[config.mk]
export PLATFORM = ihp-sg13g2
export DESIGN_NAME = bcd_calendar_counter
export DESIGN_NICKNAME = d
export VERILOG_FILES = /design/src/rtl/bcd_calendar_counter.sv
export SDC_FILE = /design/constraint.sdc
export NUM_CORES = 1
export LEC_CHECK = 0
export ABC_AREA = 0
export BUFFER_PORTS_ARGS = -buffer_cell sg13g2_buf_2
export CORE_ASPECT_RATIO = 1.1
export CORE_MARGIN = 20
export CORE_UTILIZATION = 37
export CTS_CLUSTER_DIAMETER = 80
export DETAILED_ROUTE_END_ITERATION = 8
export PLACE_DENSITY = 0.69
export SLEW_MARGIN = 20
export SYNTH_ARGS = -nofsm -noshare
export SYNTH_HDL_FRONTEND = slang
export SYNTH_SLANG_ARGS = --single-unit
export TNS_END_PERCENT = 50
[constraint.sdc]
create_clock -name clk -period 2 [get_ports clk]
set_input_delay 0.3 -clock clk [delete_from_list [all_inputs] [get_ports clk]]
set_output_delay 0.3 -clock clk [all_outputs]
set_load 0.01 [all_outputs]
[src/rtl/bcd_calendar_counter.sv]
// bcd_calendar_counter
//   BCD real-time calendar: seconds, minutes, hours (24 h), day, month and a
//   YEAR_DIGITS-digit year. A single-cycle tick_en strobe, divided by TICK_DIV,
//   advances the time by one second with a full digit-wise BCD ripple in one cycle.
//   A load strobe writes the whole time/date after validation; rejected loads
//   pulse load_err. hour_disp presents the hour in 12- or 24-hour form.
//   Optional feature macro: LEAP_YEAR_EN (February gets 29 days in leap years;
//   without it February always has 28 days).
module bcd_calendar_counter #(
   parameter int          YEAR_DIGITS = 4,
   parameter logic [15:0] RESET_YEAR  = 16'h2013,
   parameter int          TICK_DIV    = 1
) (
   input  logic                     clk,
   input  logic                     rst_n,
   input  logic                     tick_en,
   input  logic                     hold,
   input  logic                     mode12,
   input  logic                     load,
   input  logic [7:0]               ld_sec,
   input  logic [7:0]               ld_min,
   input  logic [7:0]               ld_hour,
   input  logic [7:0]               ld_day,
   input  logic [7:0]               ld_month,
   input  logic [4*YEAR_DIGITS-1:0] ld_year,
   output logic [7:0]               sec,
   output logic [7:0]               min,
   output logic [7:0]               hour,
   output logic [7:0]               hour_disp,
   output logic                     pm,
   output logic [7:0]               day,
   output logic [7:0]               month,
   output logic [4*YEAR_DIGITS-1:0] year,
   output logic                     day_strobe,
   output logic                     load_err
);

   localparam int YW     = 4 * YEAR_DIGITS;
   localparam int PCNT_W = (TICK_DIV > 1) ? $clog2(TICK_DIV) : 1;
   localparam logic [PCNT_W-1:0] PCNT_LAST = PCNT_W'(TICK_DIV - 1);

   // ------------------------------------------------------------------
   // BCD helper functions
   // ------------------------------------------------------------------

   // Both nibbles of a two-digit value are decimal digits.
   function automatic logic bcd2_ok(input logic [7:0] v);
      return (v[7:4] <= 4'd9) && (v[3:0] <= 4'd9);
   endfunction

   // Every nibble of a year value is a decimal digit.
   function automatic logic bcdn_ok(input logic [YW-1:0] v);
      logic ok;
      ok = 1'b1;
      for (int i = 0; i < YEAR_DIGITS; i++) begin
         ok = ok & (v[4*i +: 4] <= 4'd9);
      end
      return ok;
   endfunction

   // Two-digit BCD increment (callers handle the wrap value themselves).
   function automatic logic [7:0] bcd2_inc(input logic [7:0] v);
      logic [7:0] r;
      if (v[3:0] >= 4'd9) begin
         r = {v[7:4] + 4'd1, 4'd0};
      end else begin
         r = {v[7:4], v[3:0] + 4'd1};
      end
      return r;
   endfunction

   // Multi-digit BCD increment; all-9s naturally ripples to all-0s.
   function automatic logic [YW-1:0] bcdn_inc(input logic [YW-1:0] v);
      logic [YW-1:0] r;
      logic          c;
      r = v;
      c = 1'b1;
      for (int i = 0; i < YEAR_DIGITS; i++) begin
         if (c) begin
            if (v[4*i +: 4] >= 4'd9) begin
               r[4*i +: 4] = 4'd0;
               c           = 1'b1;
            end else begin
               r[4*i +: 4] = v[4*i +: 4] + 4'd1;
               c           = 1'b0;
            end
         end
      end
      return r;
   endfunction

   // Days in a BCD month; unknown months return 0 so any day fails against it.
   function automatic logic [7:0] month_len(input logic [7:0] m, input logic leap);
      logic [7:0] len;
      case (m)
         8'h01, 8'h03, 8'h05, 8'h07, 8'h08, 8'h10, 8'h12: len = 8'h31;
         8'h04, 8'h06, 8'h09, 8'h11:                      len = 8'h30;
         8'h02:   len = leap ? 8'h29 : 8'h28;
         default: len = 8'h00;
      endcase
      return len;
   endfunction

`ifdef LEAP_YEAR_EN
   // Divisibility by 4 of a two-digit BCD number t*10+o, using 10 == 2 (mod 4):
   // even tens need ones 0/4/8, odd tens need ones 2/6.
   function automatic logic bcd_div4(input logic [3:0] t, input logic [3:0] o);
      logic r;
      if (t[0]) begin
         r = (o == 4'd2) || (o == 4'd6);
      end else begin
         r = (o == 4'd0) || (o == 4'd4) || (o == 4'd8);
      end
      return r;
   endfunction

   // Gregorian leap rule on BCD digits; the century exception needs four digits.
   function automatic logic is_leap(input logic [YW-1:0] y);
      logic [15:0] p;
      logic        r;
      p = 16'(y);
      if ((YEAR_DIGITS == 4) && (p[7:0] == 8'h00)) begin
         r = bcd_div4(p[15:12], p[11:8]);
      end else begin
         r = bcd_div4(p[7:4], p[3:0]);
      end
      return r;
   endfunction
`endif

   // ------------------------------------------------------------------
   // State
   // ------------------------------------------------------------------
   logic [7:0]        sec_r, min_r, hour_r, day_r, month_r;
   logic [YW-1:0]     year_r;
   logic [PCNT_W-1:0] pcnt_r;
   logic              pm_r, day_strobe_r, load_err_r;

   logic [7:0]        sec_s, min_s, hour_s, day_s, month_s;
   logic [YW-1:0]     year_s;
   logic [PCNT_W-1:0] pcnt_s;
   logic              day_strobe_s, load_err_s;

   logic              cur_leap_s, ld_leap_s;
   logic [7:0]        cur_len_s, ld_len_s;
   logic              ld_ok_s;
   logic [7:0]        h12_s;

`ifdef LEAP_YEAR_EN
   assign cur_leap_s = is_leap(year_r);
   assign ld_leap_s  = is_leap(ld_year);
`else
   assign cur_leap_s = 1'b0;
   assign ld_leap_s  = 1'b0;
`endif

   assign cur_len_s = month_len(month_r, cur_leap_s);
   assign ld_len_s  = month_len(ld_month, ld_leap_s);

   // A load is accepted only when every field is well-formed BCD and in range.
   assign ld_ok_s = bcd2_ok(ld_sec) && bcd2_ok(ld_min) && bcd2_ok(ld_hour) &&
                    bcd2_ok(ld_day) && bcd2_ok(ld_month) && bcdn_ok(ld_year) &&
                    (ld_sec  <= 8'h59) && (ld_min <= 8'h59) && (ld_hour <= 8'h23) &&
                    (ld_month != 8'h00) && (ld_month <= 8'h12) &&
                    (ld_day  != 8'h00) && (ld_day <= ld_len_s);

   // Next-state: load has priority and drops a coincident tick; otherwise a
   // prescaled tick ripples a one-second advance through every field.
   always_comb begin
      sec_s        = sec_r;
      min_s        = min_r;
      hour_s       = hour_r;
      day_s        = day_r;
      month_s      = month_r;
      year_s       = year_r;
      pcnt_s       = pcnt_r;
      day_strobe_s = 1'b0;
      load_err_s   = 1'b0;
      if (load) begin
         if (ld_ok_s) begin
            sec_s   = ld_sec;
            min_s   = ld_min;
            hour_s  = ld_hour;
            day_s   = ld_day;
            month_s = ld_month;
            year_s  = ld_year;
            pcnt_s  = {PCNT_W{1'b0}};
         end else begin
            load_err_s = 1'b1;
         end
      end else if (tick_en && !hold) begin
         if (pcnt_r == PCNT_LAST) begin
            pcnt_s = {PCNT_W{1'b0}};
            if (sec_r >= 8'h59) begin
               sec_s = 8'h00;
               if (min_r >= 8'h59) begin
                  min_s = 8'h00;
                  if (hour_r >= 8'h23) begin
                     hour_s       = 8'h00;
                     day_strobe_s = 1'b1;
                     if (day_r >= cur_len_s) begin
                        day_s = 8'h01;
                        if (month_r >= 8'h12) begin
                           month_s = 8'h01;
                           year_s  = bcdn_inc(year_r);
                        end else begin
                           month_s = bcd2_inc(month_r);
                        end
                     end else begin
                        day_s = bcd2_inc(day_r);
                     end
                  end else begin
                     hour_s = bcd2_inc(hour_r);
                  end
               end else begin
                  min_s = bcd2_inc(min_r);
               end
            end else begin
               sec_s = bcd2_inc(sec_r);
            end
         end else begin
            pcnt_s = pcnt_r + PCNT_W'(1);
         end
      end else begin
         pcnt_s = pcnt_r;
      end
   end

   // State register: asynchronous return to 00:00:00 01/01/RESET_YEAR.
   always_ff @(posedge clk or negedge rst_n) begin
      if (!rst_n) begin
         sec_r        <= 8'h00;
         min_r        <= 8'h00;
         hour_r       <= 8'h00;
         day_r        <= 8'h01;
         month_r      <= 8'h01;
         year_r       <= RESET_YEAR[YW-1:0];
         pcnt_r       <= {PCNT_W{1'b0}};
         pm_r         <= 1'b0;
         day_strobe_r <= 1'b0;
         load_err_r   <= 1'b0;
      end else begin
         sec_r        <= sec_s;
         min_r        <= min_s;
         hour_r       <= hour_s;
         day_r        <= day_s;
         month_r      <= month_s;
         year_r       <= year_s;
         pcnt_r       <= pcnt_s;
         pm_r         <= (hour_s >= 8'h12);
         day_strobe_r <= day_strobe_s;
         load_err_r   <= load_err_s;
      end
   end

   // 12-hour presentation: 00 -> 12, 13..23 -> 01..11, others unchanged.
   always_comb begin
      case (hour_r)
         8'h00:   h12_s = 8'h12;
         8'h13:   h12_s = 8'h01;
         8'h14:   h12_s = 8'h02;
         8'h15:   h12_s = 8'h03;
         8'h16:   h12_s = 8'h04;
         8'h17:   h12_s = 8'h05;
         8'h18:   h12_s = 8'h06;
         8'h19:   h12_s = 8'h07;
         8'h20:   h12_s = 8'h08;
         8'h21:   h12_s = 8'h09;
         8'h22:   h12_s = 8'h10;
         8'h23:   h12_s = 8'h11;
         default: h12_s = hour_r;
      endcase
      if (mode12) begin
         hour_disp = h12_s;
      end else begin
         hour_disp = hour_r;
      end
   end

   assign sec        = sec_r;
   assign min        = min_r;
   assign hour       = hour_r;
   assign pm         = pm_r;
   assign day        = day_r;
   assign month      = month_r;
   assign year       = year_r;
   assign day_strobe = day_strobe_r;
   assign load_err   = load_err_r;

endmodule

[ihp-sg13g2_excerpts/config.mk]
# From ihp-sg13g2/config.mk (excerpt)
# A value set with ?= is a default, which the design's own settings replace.
export DONT_USE_CELLS += \
sg13g2_lgcp_1 \
sg13g2_sighold \
sg13g2_slgcp_1 \
sg13g2_dfrbp_2
export CORE_MARGIN ?= 17.5
export PLACE_DENSITY ?= 0.65
export MIN_ROUTING_LAYER    ?= Metal2
export MAX_ROUTING_LAYER    ?= Metal5
[ihp-sg13g2_excerpts/tech.lef]
# From ihp-sg13g2/lef/sg13g2_tech.lef (excerpt)
LAYER Metal1
  TYPE ROUTING ;
  DIRECTION HORIZONTAL ;
  PITCH 0.42 ;
  WIDTH 0.16 ;
END Metal1
LAYER Metal2
  TYPE ROUTING ;
  DIRECTION VERTICAL ;
  PITCH 0.48 ;
  WIDTH 0.20 ;
END Metal2
LAYER Metal3
  TYPE ROUTING ;
  DIRECTION HORIZONTAL ;
  PITCH 0.42 ;
  WIDTH 0.20 ;
END Metal3
LAYER Metal4
  TYPE ROUTING ;
  DIRECTION VERTICAL ;
  PITCH 0.48 ;
  WIDTH 0.20 ;
END Metal4
LAYER Metal5
  TYPE ROUTING ;
  DIRECTION HORIZONTAL ;
  PITCH 0.42 ;
  WIDTH 0.20 ;
END Metal5
# From ihp-sg13g2/lef/sg13g2_stdcell.lef (excerpt)
SITE CoreSite
  CLASS CORE ;
  SIZE 0.48 BY 3.78 ;
END CoreSite
[ihp-sg13g2_excerpts/setRC.tcl]
# From ihp-sg13g2/setRC.tcl (excerpt)
# kohm/um and pF/um, for estimates until the routed wires are extracted.
set_layer_rc -layer Metal2 -resistance 2.53519E-03 -capacitance 1.69121E-04
set_layer_rc -layer Metal3 -resistance 1.54329E-03 -capacitance 1.82832E-04
set_layer_rc -layer Metal4 -resistance 6.31424E-04 -capacitance 1.66454E-04
set_layer_rc -layer Metal5 -resistance 6.84051E-04 -capacitance 8.57431E-05
set_wire_rc -signal -resistance 2.07259E-03 -capacitance 1.73072E-04
set_wire_rc -clock -resistance 2.48603E-03 -capacitance 1.44812E-04
[ihp-sg13g2_excerpts/cells.lib]
/* Excerpt of the cell library that the flow read, with its values unchanged. It holds, for a
   selection of cell families, the type with the most instances after synthesis of the first run.
   Some cells of the worst setup path after layout of the first run are included. Some of that
   path's arcs have their delay table, with only the index points near the path's slews and loads.
   Where several tables fit an arc's edges, the slowest sets its delay; tables that set no delay on
   this path are left out. Other cells, attributes and tables are omitted. */
/* ihp-sg13g2/lib/sg13g2_stdcell_typ_1p20V_25C.lib */
library (sg13g2_stdcell_typ_1p20V_25C) {
  delay_model : table_lookup;
  capacitive_load_unit (1,pf);
  leakage_power_unit : "1pW";
  time_unit : "1ns";
  voltage_unit : "1V";
  nom_temperature : 25;
  nom_voltage : 1.2;
  operating_conditions (sg13g2_stdcell_typ_1p20V_25C) {
    process : 1;
    temperature : 25;
    voltage : 1.2;
  }
  lu_table_template (TIMING_DELAY_7x7ds1) {
    variable_1 : input_net_transition;
    variable_2 : total_output_net_capacitance;
  }
  cell (sg13g2_a21oi_1) {
    area : 9.072;
    cell_leakage_power : 114.477;
    pin (Y) {
      direction : "output";
      function : "!((A1*A2)+B1)";
      max_capacitance : 0.3;
    }
    pin (A1) {
      direction : "input";
      capacitance : 0.00301392;
    }
    pin (A2) {
      direction : "input";
      capacitance : 0.00304949;
    }
    pin (B1) {
      direction : "input";
      capacitance : 0.00287829;
    }
  }
  cell (sg13g2_a22oi_1) {
    area : 10.8486;
    pin (Y) {
      direction : "output";
      function : "!((A1*A2)+(B1*B2))";
      max_capacitance : 0.3;
      timing () {
        related_pin : "A2";
        timing_sense : negative_unate;
        timing_type : combinational;
        when : "(A1 * B1)";
        cell_fall (TIMING_DELAY_7x7ds1) {
          index_1 ("0.0966, 0.174");
          index_2 ("0.001, 0.0234");
          values ( \
            "0.0785711, 0.180684", \
            "0.0991092, 0.213344" \
          );
        }
      }
    }
    pin (A1) {
      direction : "input";
      capacitance : 0.00310361;
    }
    pin (A2) {
      direction : "input";
      capacitance : 0.00309569;
    }
    pin (B1) {
      direction : "input";
      capacitance : 0.00303787;
    }
    pin (B2) {
      direction : "input";
      capacitance : 0.00301539;
    }
  }
  cell (sg13g2_and2_1) {
    area : 9.072;
    pin (X) {
      direction : "output";
      function : "(A*B)";
      max_capacitance : 0.3;
      timing () {
        related_pin : "A";
        timing_sense : positive_unate;
        timing_type : combinational;
        cell_fall (TIMING_DELAY_7x7ds1) {
          index_1 ("0.0186, 0.0966");
          index_2 ("0.001, 0.0234");
          values ( \
            "0.0563805, 0.112298", \
            "0.0899375, 0.147249" \
          );
        }
      }
    }
    pin (A) {
      direction : "input";
      capacitance : 0.00254256;
    }
    pin (B) {
      direction : "input";
      capacitance : 0.00253612;
    }
  }
  cell (sg13g2_buf_2) {
    area : 9.072;
    pin (X) {
      direction : "output";
      function : "A";
      max_capacitance : 0.6;
      timing () {
        related_pin : "A";
        timing_sense : positive_unate;
        timing_type : combinational;
        cell_fall (TIMING_DELAY_7x7ds1) {
          index_1 ("0.0186, 0.0966");
          index_2 ("0.001, 0.0468");
          values ( \
            "0.0610477, 0.122568", \
            "0.0973287, 0.160149" \
          );
        }
      }
    }
    pin (A) {
      direction : "input";
      capacitance : 0.00261926;
    }
  }
  cell (sg13g2_dfrbpq_1) {
    area : 48.9888;
    cell_leakage_power : 510.516;
    pin (Q) {
      direction : "output";
      function : "IQ";
      max_capacitance : 0.3;
    }
    pin (CLK) {
      direction : "input";
      capacitance : 0.00276968;
    }
    pin (D) {
      direction : "input";
      capacitance : 0.00141962;
    }
    pin (RESET_B) {
      direction : "input";
      capacitance : 0.00508666;
    }
    ff (IQ,IQN) {
      clear : "RESET_B'";
      clocked_on : "CLK";
      next_state : "D";
    }
  }
  cell (sg13g2_inv_1) {
    area : 5.4432;
    cell_leakage_power : 63.0032;
    pin (Y) {
      direction : "output";
      function : "!(A)";
      max_capacitance : 0.3;
    }
    pin (A) {
      direction : "input";
      capacitance : 0.00286745;
    }
  }
  cell (sg13g2_nand2_1) {
    area : 7.2576;
    cell_leakage_power : 81.2456;
    pin (Y) {
      direction : "output";
      function : "!(A*B)";
      max_capacitance : 0.3;
    }
    pin (A) {
      direction : "input";
      capacitance : 0.00288593;
    }
    pin (B) {
      direction : "input";
      capacitance : 0.00297812;
    }
  }
  cell (sg13g2_nor2_1) {
    area : 7.2576;
    pin (Y) {
      direction : "output";
      function : "!(A+B)";
      max_capacitance : 0.3;
      timing () {
        related_pin : "A";
        timing_sense : negative_unate;
        timing_type : combinational;
        cell_rise (TIMING_DELAY_7x7ds1) {
          index_1 ("0.0186, 0.0966");
          index_2 ("0.001, 0.0234");
          values ( \
            "0.0419479, 0.172917", \
            "0.0656106, 0.20404" \
          );
        }
      }
    }
    pin (A) {
      direction : "input";
      capacitance : 0.00304068;
    }
    pin (B) {
      direction : "input";
      capacitance : 0.00291906;
    }
  }
  cell (sg13g2_o21ai_1) {
    area : 9.072;
    cell_leakage_power : 126.64;
    pin (Y) {
      direction : "output";
      function : "!((A1+A2)*B1)";
      max_capacitance : 0.3;
    }
    pin (A1) {
      direction : "input";
      capacitance : 0.00337155;
    }
    pin (A2) {
      direction : "input";
      capacitance : 0.0033406;
    }
    pin (B1) {
      direction : "input";
      capacitance : 0.00320963;
    }
  }
}
# The excerpt's cells in the synthesized netlist of the first run
[synth_cells_by_type]
columns = ["lib_cell", "count", "area_um2"]
rows = [
  ["o21ai_1", 77, 698.5],
  ["dfrbpq_1", 59, 2890.3],
  ["nand2_1", 46, 333.8],
  ["a21oi_1", 44, 399.2],
  ["inv_1", 41, 223.2],
  ["nor2_1", 38, 275.8],
  ["and2_1", 26, 235.9],
  ["a22oi_1", 21, 227.8],
  ["buf_2", 4, 36.3],
  ["other types (23)", 232, 2464.0],
  ["total", 588, 7784.8],
]

# Cell delays on the worst setup path of the routed design of the first run
# Loads are pin plus wire capacitance. Wire resistance can move a delay away from a plain table lookup.
[layout_path_start]
path_type = "register to output"
launch_clock_arrival_ns = 0.2976
[layout_path_arcs]
columns = ["lib_cell", "arc", "edges", "wire_delay_in_ns", "input_transition_ns", "output_load_pF", "cell_delay_ns", "t_out_ns"]
rows = [
  ["dfrbpq_1", "CLK -> Q", "rise -> fall", 0.0000, 0.0264, 0.0276, 0.2221, 0.5197],
  ["nor2_1", "A -> Y", "fall -> rise", 0.0004, 0.0904, 0.0095, 0.1159, 0.6360],
  ["nand3b_1", "C -> Y", "rise -> fall", 0.0000, 0.1018, 0.0084, 0.1334, 0.7694],
  ["nor3_1", "C -> Y", "fall -> rise", 0.0001, 0.1040, 0.0077, 0.1433, 0.9128],
  ["a22oi_1", "A2 -> Y", "rise -> fall", 0.0000, 0.1390, 0.0037, 0.1028, 1.0156],
  ["nand2b_1", "A_N -> Y", "fall -> fall", 0.0000, 0.0764, 0.0074, 0.1139, 1.1296],
  ["and2_1", "A -> X", "fall -> fall", 0.0001, 0.0581, 0.0139, 0.1060, 1.2357],
  ["a21o_1", "B1 -> X", "fall -> fall", 0.0000, 0.0528, 0.0048, 0.1154, 1.3512],
  ["a21o_1", "A2 -> X", "fall -> fall", 0.0000, 0.0322, 0.0040, 0.1147, 1.4659],
  ["buf_2", "A -> X", "fall -> fall", 0.0000, 0.0302, 0.0146, 0.0846, 1.5506],
]
[layout_path_end]
arrival_time_ns = 1.5508
t_required_ns = 1.7000
slack_ns = 0.1492

==> results.yml, run 1 <==
finish:
  fin_util_pct: 48.8
  layout.nets: 826
  area_delta_synth_final_pct: 27.2
  stdcell_count: 767
  insertedDiodeCount: 0
  drive_gt1_share_pct: 20.5
critical_path:
  crit_family: "simple AND/OR/NAND/NOR gates"
  cp_max_fo: 6
  crit_buf_inv: 1
  critPathMaxStageDelay_ps: 220
  cp-start-kind: "register"
  setup.worst_path.class: "register to output pin"
  worst-endpoint-required_ps: 1700
  end_kind: "output pin"
  crit_path_cell_trace: "nor2_1 -> nand3b_1 -> nor3_1 -> a22oi_1 -> nand2b_1 -> and2_1 -> a21o_1 -> a21o_1 -> buf_2"
  cpMostUsedCell: "a21o_1"
  cp_data_arrival_time_ps: 1550
  worst_path_max_delay_cell: "dfrbpq_1"
  rr_worst_depth: 9
  critical_path_depth: 9
timing:
  worst_slew_pin_slew_ps: 332
  rsz0062_at_grt: "no"
  finalHoldViolations: 0
  final-setup-viol-count: 0
  slew_headroom_pct: 86.8
  post-route-period-util_pct: 92.5
  period_minus_slack_ps: 1850
  timing.fmax_mhz: 540
  skew_ps: 9.72
  setup_ws_ps: 149
  fanout_violations: 1
  slew_violations: 0
logic_synthesis:
  postSynthCellCount: 588
  syn-num-nets: 650
  synthTopCellsByArea: "dfrbpq_1, o21ai_1, a21oi_1, nand2_1, nor3_1"
  yosysTopAreaCellShare_pct: 37.1
  yosysWarningCount: 1
  netlist_area_sq_um: 7790
  yosysTopAreaCell: "dfrbpq_1"
  netlist-cell-type-count: 32
  yosysMostFrequentCell: "o21ai_1"
  synth_common_cells: "o21ai_1, dfrbpq_1, nand2_1, a21oi_1, inv_1"
  ys_seq_area_share_pct: 37.1
  synth_flop_cell: "dfrbpq_1"
  ys_seq_elements: 59
  avgSynthCellArea_sq_um: 13.2
clock_network:
  cts_sinks: 59
  cts_buffer_depth: 2
  cts-root-buf: "buf_8"
  clk_latency_ps: 300
  cts_buffers: 17
  cts_tree: "done"
  clk_pin_slew_ps: 30
  htree_levels: 4
  hold_buffers: 0
detailed_routing:
  drc: 0
  ant_nets: 0
  dr.pass1.iters: 4
  drt-total-wl_microns: 21100
  vias_per_cell: 6.34
  drtIter0Drc: 377
  vias: 4860
  routedWlPerCell_microns: 27.5
floorplan:
  rows: 39
  initial_core_util_pct: 38.3
  die_area_sq_um: 34300
  io_pins: 129
  taps: 0
  coreArea_sq_um: 20300
  dieWidth_microns: 178
  die_y_microns: 192
grt:
  grt_pass1_wl_microns: 32000
  grt_max_degree: 17
  grt.total_usage_pct: 8.26
  grt_overflow_total: 0
  antenna_found_initial: 0
  grt_pass1_vias: 4836
worst_hold_path:
  hp-class: "primary input to register"
  min_path_cells: 3
place:
  gp_congestion: 0.564
  pre_cts_ws_ps: -76.3
  hpwl_microns: 17500
  numPortBuffers: 128
  dp.cells: 744
run_status:
  violations: "max-fanout violations"
  status: "finished, violations left"
pwr:
  vdd_drop_max_mv: 9.70
  power.leakage_nw: 703
  powerDensity_nw_per_um2: 398
job:
  maxCapViolations: 0
==> worst reg2reg max path, stage delays in order (launching register included) <==
cell	delay, ps
dfrbpq_1	200
or4_1	250
nor4_1	190
o21ai_1	110
and3_1	130
or4_1	220
o21ai_1	120
buf_1	230
buf_1	120
o21ai_1	70
==> report_power, final <==
part           total [mW]  internal (mW)  switching [mW]
sequential           1.75           1.67          0.0798
combinational       0.523          0.228           0.294
clock                1.66           1.20           0.461
total                3.94           3.10           0.835
==> cell families after synthesis <==
group / Yosys count / synth area share (%)
buf+inv: 82 / 7.37
simple gates: 273 / 32.2
compound gates: 161 / 20.3
flops: 59 / 37.1
mux: 13 / 3.03
==> timing repair <==
item                                    4_1_cts  5_1_grt
resized for setup                             0        1
endpoints found under the setup margin        0        3
setup buffers                                 0        1
endpoints found under the hold margin         0        0
==> per-stage QoR <==
stage               TNS (ps)  hold slack [ps]  cell area, sq um  total power, mW
global route               0              179              9910             4.08
floorplan                  0              281              7790             2.04
CTS                        0              196              9900             3.96
detailed placement      -453              283              9120             2.28
global placement       -10.1              277              9120             2.27
finish                     0              204              9910             3.94
==> worst paths after layout <==
path                             from           end  slack, ps
setup / recovery              hour[6]  hour_disp[2]        150
hold / removal             ld_hour[0]       hour[0]        200
setup reg to reg             month[6]      month[2]        250
hold reg to reg                day[6]        day[6]        280
max in group asynchronous       rst_n        day[5]       1230
min in group asynchronous       rst_n        min[5]        270
==> per-layer routing <==
| metal | share of wire [%] | wire [microns] | vias up | global-route usage (%) |
|---|---|---|---|---|
| Metal1 | - | - | 2471 | - |
| Metal2 | 53 | 11100 | 2195 | 21.4 |
| Metal4 | 5.2 | 1090 | 3 | 0.318 |
| Metal5 | 0.085 | 18 | - | 0 |
| Metal3 | 42 | 8870 | 191 | 12.4 |
==> cell usage in the layout (no fill, tap or decap), types with 3 or more instances in the layout <==
| master | instances |
|---|---|
| nand2_1 | 45 |
| o21ai_1 | 77 |
| and3_1 | 6 |
| buf_2 | 131 |
| nand3b_1 | 3 |
| nor3_1 | 34 |
| a221oi_1 | 5 |
| a22oi_1 | 21 |
| nand2b_1 | 20 |
| buf_16 | 16 |
| or3_1 | 4 |
| nand3_1 | 31 |
| nor4_1 | 11 |
| nand4_1 | 16 |
| buf_1 | 66 |
| mux2_1 | 13 |
| nor2_1 | 38 |
| a21o_1 | 13 |
| and2_1 | 26 |
| a21oi_1 | 44 |
| or4_1 | 5 |
| dfrbpq_1 | 59 |
| nor2b_1 | 18 |
| inv_1 | 46 |
| nor4_2 | 3 |
| or2_1 | 7 |
==> state kept, by name, indices dropped and copies added, names as in the netlist <==
name	count
hour	8
load_err	1
sec	8
year	16
month	8
day_strobe	1
min	8
pm	1
day	8
==> area by class of cell <==
cell class,count,area (sq um)
fill,1257,10400
clock inverter,5,27.2
timing repair buffer,198,1690
clock buffer,17,749
multi-input combinational,447,4330
sequential,59,2890
inverter,41,223
(Power assumes the default switching activity.)
==> inputs of run 2 (changes only) <==
--- a/config.mk
+++ b/config.mk
@@ -13,6 +13,7 @@
 export CTS_CLUSTER_DIAMETER = 80
 export DETAILED_ROUTE_END_ITERATION = 8
 export PLACE_DENSITY = 0.69
+export RECOVER_POWER = 25
 export SLEW_MARGIN = 20
 export SYNTH_ARGS = -nofsm -noshare
 export SYNTH_HDL_FRONTEND = slang
==> run 2 against run 1 <==
Compared with the run above:
- the run still ends with max-fanout violations unresolved
- register-to-register slack got worse by 20 ps
- clock skew about the same
- worst setup slack got worse by 1.8 ps
- sequential cell count unchanged
- clock power about the same
- fmax about the same
- count of clock-buffer cells in the layout unchanged
==> results.yml, run 2 (synthesized netlist as in run 1, its figures left out) <==
timing:
  skew_ps: 9.57
  worst_slew_pin_slew_ps: 335
  slew_violations: 0
  setup_ws_ps: 147
  post-route-period-util_pct: 92.6
  rsz0062_at_grt: "no"
  fin_tns_setup_ps: 0
  fanout_violations: 1
  period_minus_slack_ps: 1850
  holdWs_ps: 205
  final-setup-viol-count: 0
  finalHoldViolations: 0
  slew_headroom_pct: 86.6
  timing.fmax_mhz: 540
finish:
  drive_gt1_share_pct: 20.3
  seqCellArea_sq_um: 2890
  largest_register_ffs: 16
  fillCellCount: 1258
  multi_input_area_sq_um: 4330
  final_cell_mix: "buf_2, o21ai_1, buf_1, dfrbpq_1, inv_1"
  fin_util_pct: 48.8
  final_common_cell: "buf_2"
  layout.nets: 826
  stdcell_count: 767
  insertedDiodeCount: 0
  area_delta_synth_final_pct: 27.2
place:
  gp_congestion: 0.564
  hpwl_microns: 17500
  pre_cts_ws_ps: -76.3
  dp.cells: 744
  numPortBuffers: 128
floorplan:
  dieWidth_microns: 178
  rows: 39
  coreArea_sq_um: 20300
  die_area_sq_um: 34300
  taps: 0
  io_pins: 129
  die_y_microns: 192
  initial_core_util_pct: 38.3
job:
  maxCapViolations: 0
detailed_routing:
  dr.pass1.iters: 4
  routedWlPerCell_microns: 27.6
  ant_nets: 0
  drt-total-wl_microns: 21100
  drc: 0
  vias_per_cell: 6.35
  drtIter0Drc: 291
  vias: 4874
worst_hold_path:
  min_path_cells: 3
  hp-class: "primary input to register"
run_status:
  status: "finished, violations left"
  violations: "max-fanout violations"
grt:
  grt_pass1_vias: 4836
  grt.total_usage_pct: 8.26
  grt_overflow_total: 0
  grt_max_degree: 17
  antenna_found_initial: 0
  grt_pass1_wl_microns: 32000
critical_path:
  setup.worst_path.class: "register to output pin"
  end_kind: "output pin"
  cpMostUsedCell: "a21o_1"
  cp_data_arrival_time_ps: 1550
  cp_max_fo: 6
  crit_path_cell_trace: "nor2_1 -> nand3b_1 -> nor3_1 -> a22oi_1 -> nand2b_1 -> and2_1 -> a21o_1 -> a21o_1 -> buf_2"
  worst_path_max_delay_cell: "dfrbpq_1"
  rr_worst_depth: 9
  worst-endpoint-required_ps: 1700
  cp-start-kind: "register"
  critPathMaxStageDelay_ps: 220
pwr:
  vdd_drop_max_mv: 9.67
  power.leakage_nw: 703
  powerDensity_nw_per_um2: 398
clock_network:
  cts_buffers: 17
  cts-root-buf: "buf_8"
  clk_pin_slew_ps: 30
  clk_latency_ps: 300
  cts_tree: "done"
  htree_levels: 4
  cts_buffer_depth: 2
  cts_sinks: 59
[run 2: cell types whose count changed in the layout (fill, tap and decap cells not counted)]
cell | before | now
buf_1 | 66 | 67
buf_2 | 131 | 130
[run 2: path summary, 6_finish.rpt]
kind	end	start	slack, ps
worst max-delay path	hour_disp[2]	hour[6]	150
worst min-delay path	hour[0]	ld_hour[0]	210
worst max register to register	month[2]	month[6]	230
worst min register to register	day[6]	day[6]	280
max in group asynchronous	day[5]	rst_n	1140
min in group asynchronous	min[5]	rst_n	360
[run 2: layout make-up]
cell class,instances,share of cell area [%]
Clock buffer,17,7.57
Clock inverter,5,0.275
Inverter,41,2.25
Multi-Input combinational cell,447,43.7
Sequential cell,59,29.2
Timing Repair Buffer,198,17.1
[run 2: timing repair]
item / CTS / global route
setup buffers: 0 / 1
endpoints found under the setup margin: 0 / 3
gates resized for setup: 0 / 1
endpoints found under the hold margin: 0 / 0
hold buffers: 0 / 0
[run 2: through the flow]
stage | total power, mW | area [sq um]
after floorplan | 2.04 | 7790
after global placement | 2.27 | 9120
after detailed placement | 2.28 | 9120
after CTS | 3.96 | 9900
after global routing | 4.08 | 9900
final | 3.94 | 9900
[run 2: where the power goes]
group,switching [mW],internal (mW)
Sequential,0.0798,1.67
Combinational,0.295,0.228
Clock,0.458,1.20
Total,0.833,3.10
[run 2: per-layer routing]
metal | GRT usage, % | up-vias | wire, microns
Metal5 | 0 | - | 0
Metal4 | 0.318 | 0 | 1100
Metal3 | 12.4 | 196 | 8900
Metal2 | 21.4 | 2206 | 11100
Metal1 | - | 2472 | -
[run 2: critical path: cells and delay by family, from the launching register on]
| family | cells | cell delay [ps] |
|---|---|---|
| AOI/OAI and AO/OA | 3 | 330 |
| buffers and inverters | 1 | 80 |
| and+or+nand+nor | 5 | 610 |
| DFF | 1 | 220 |
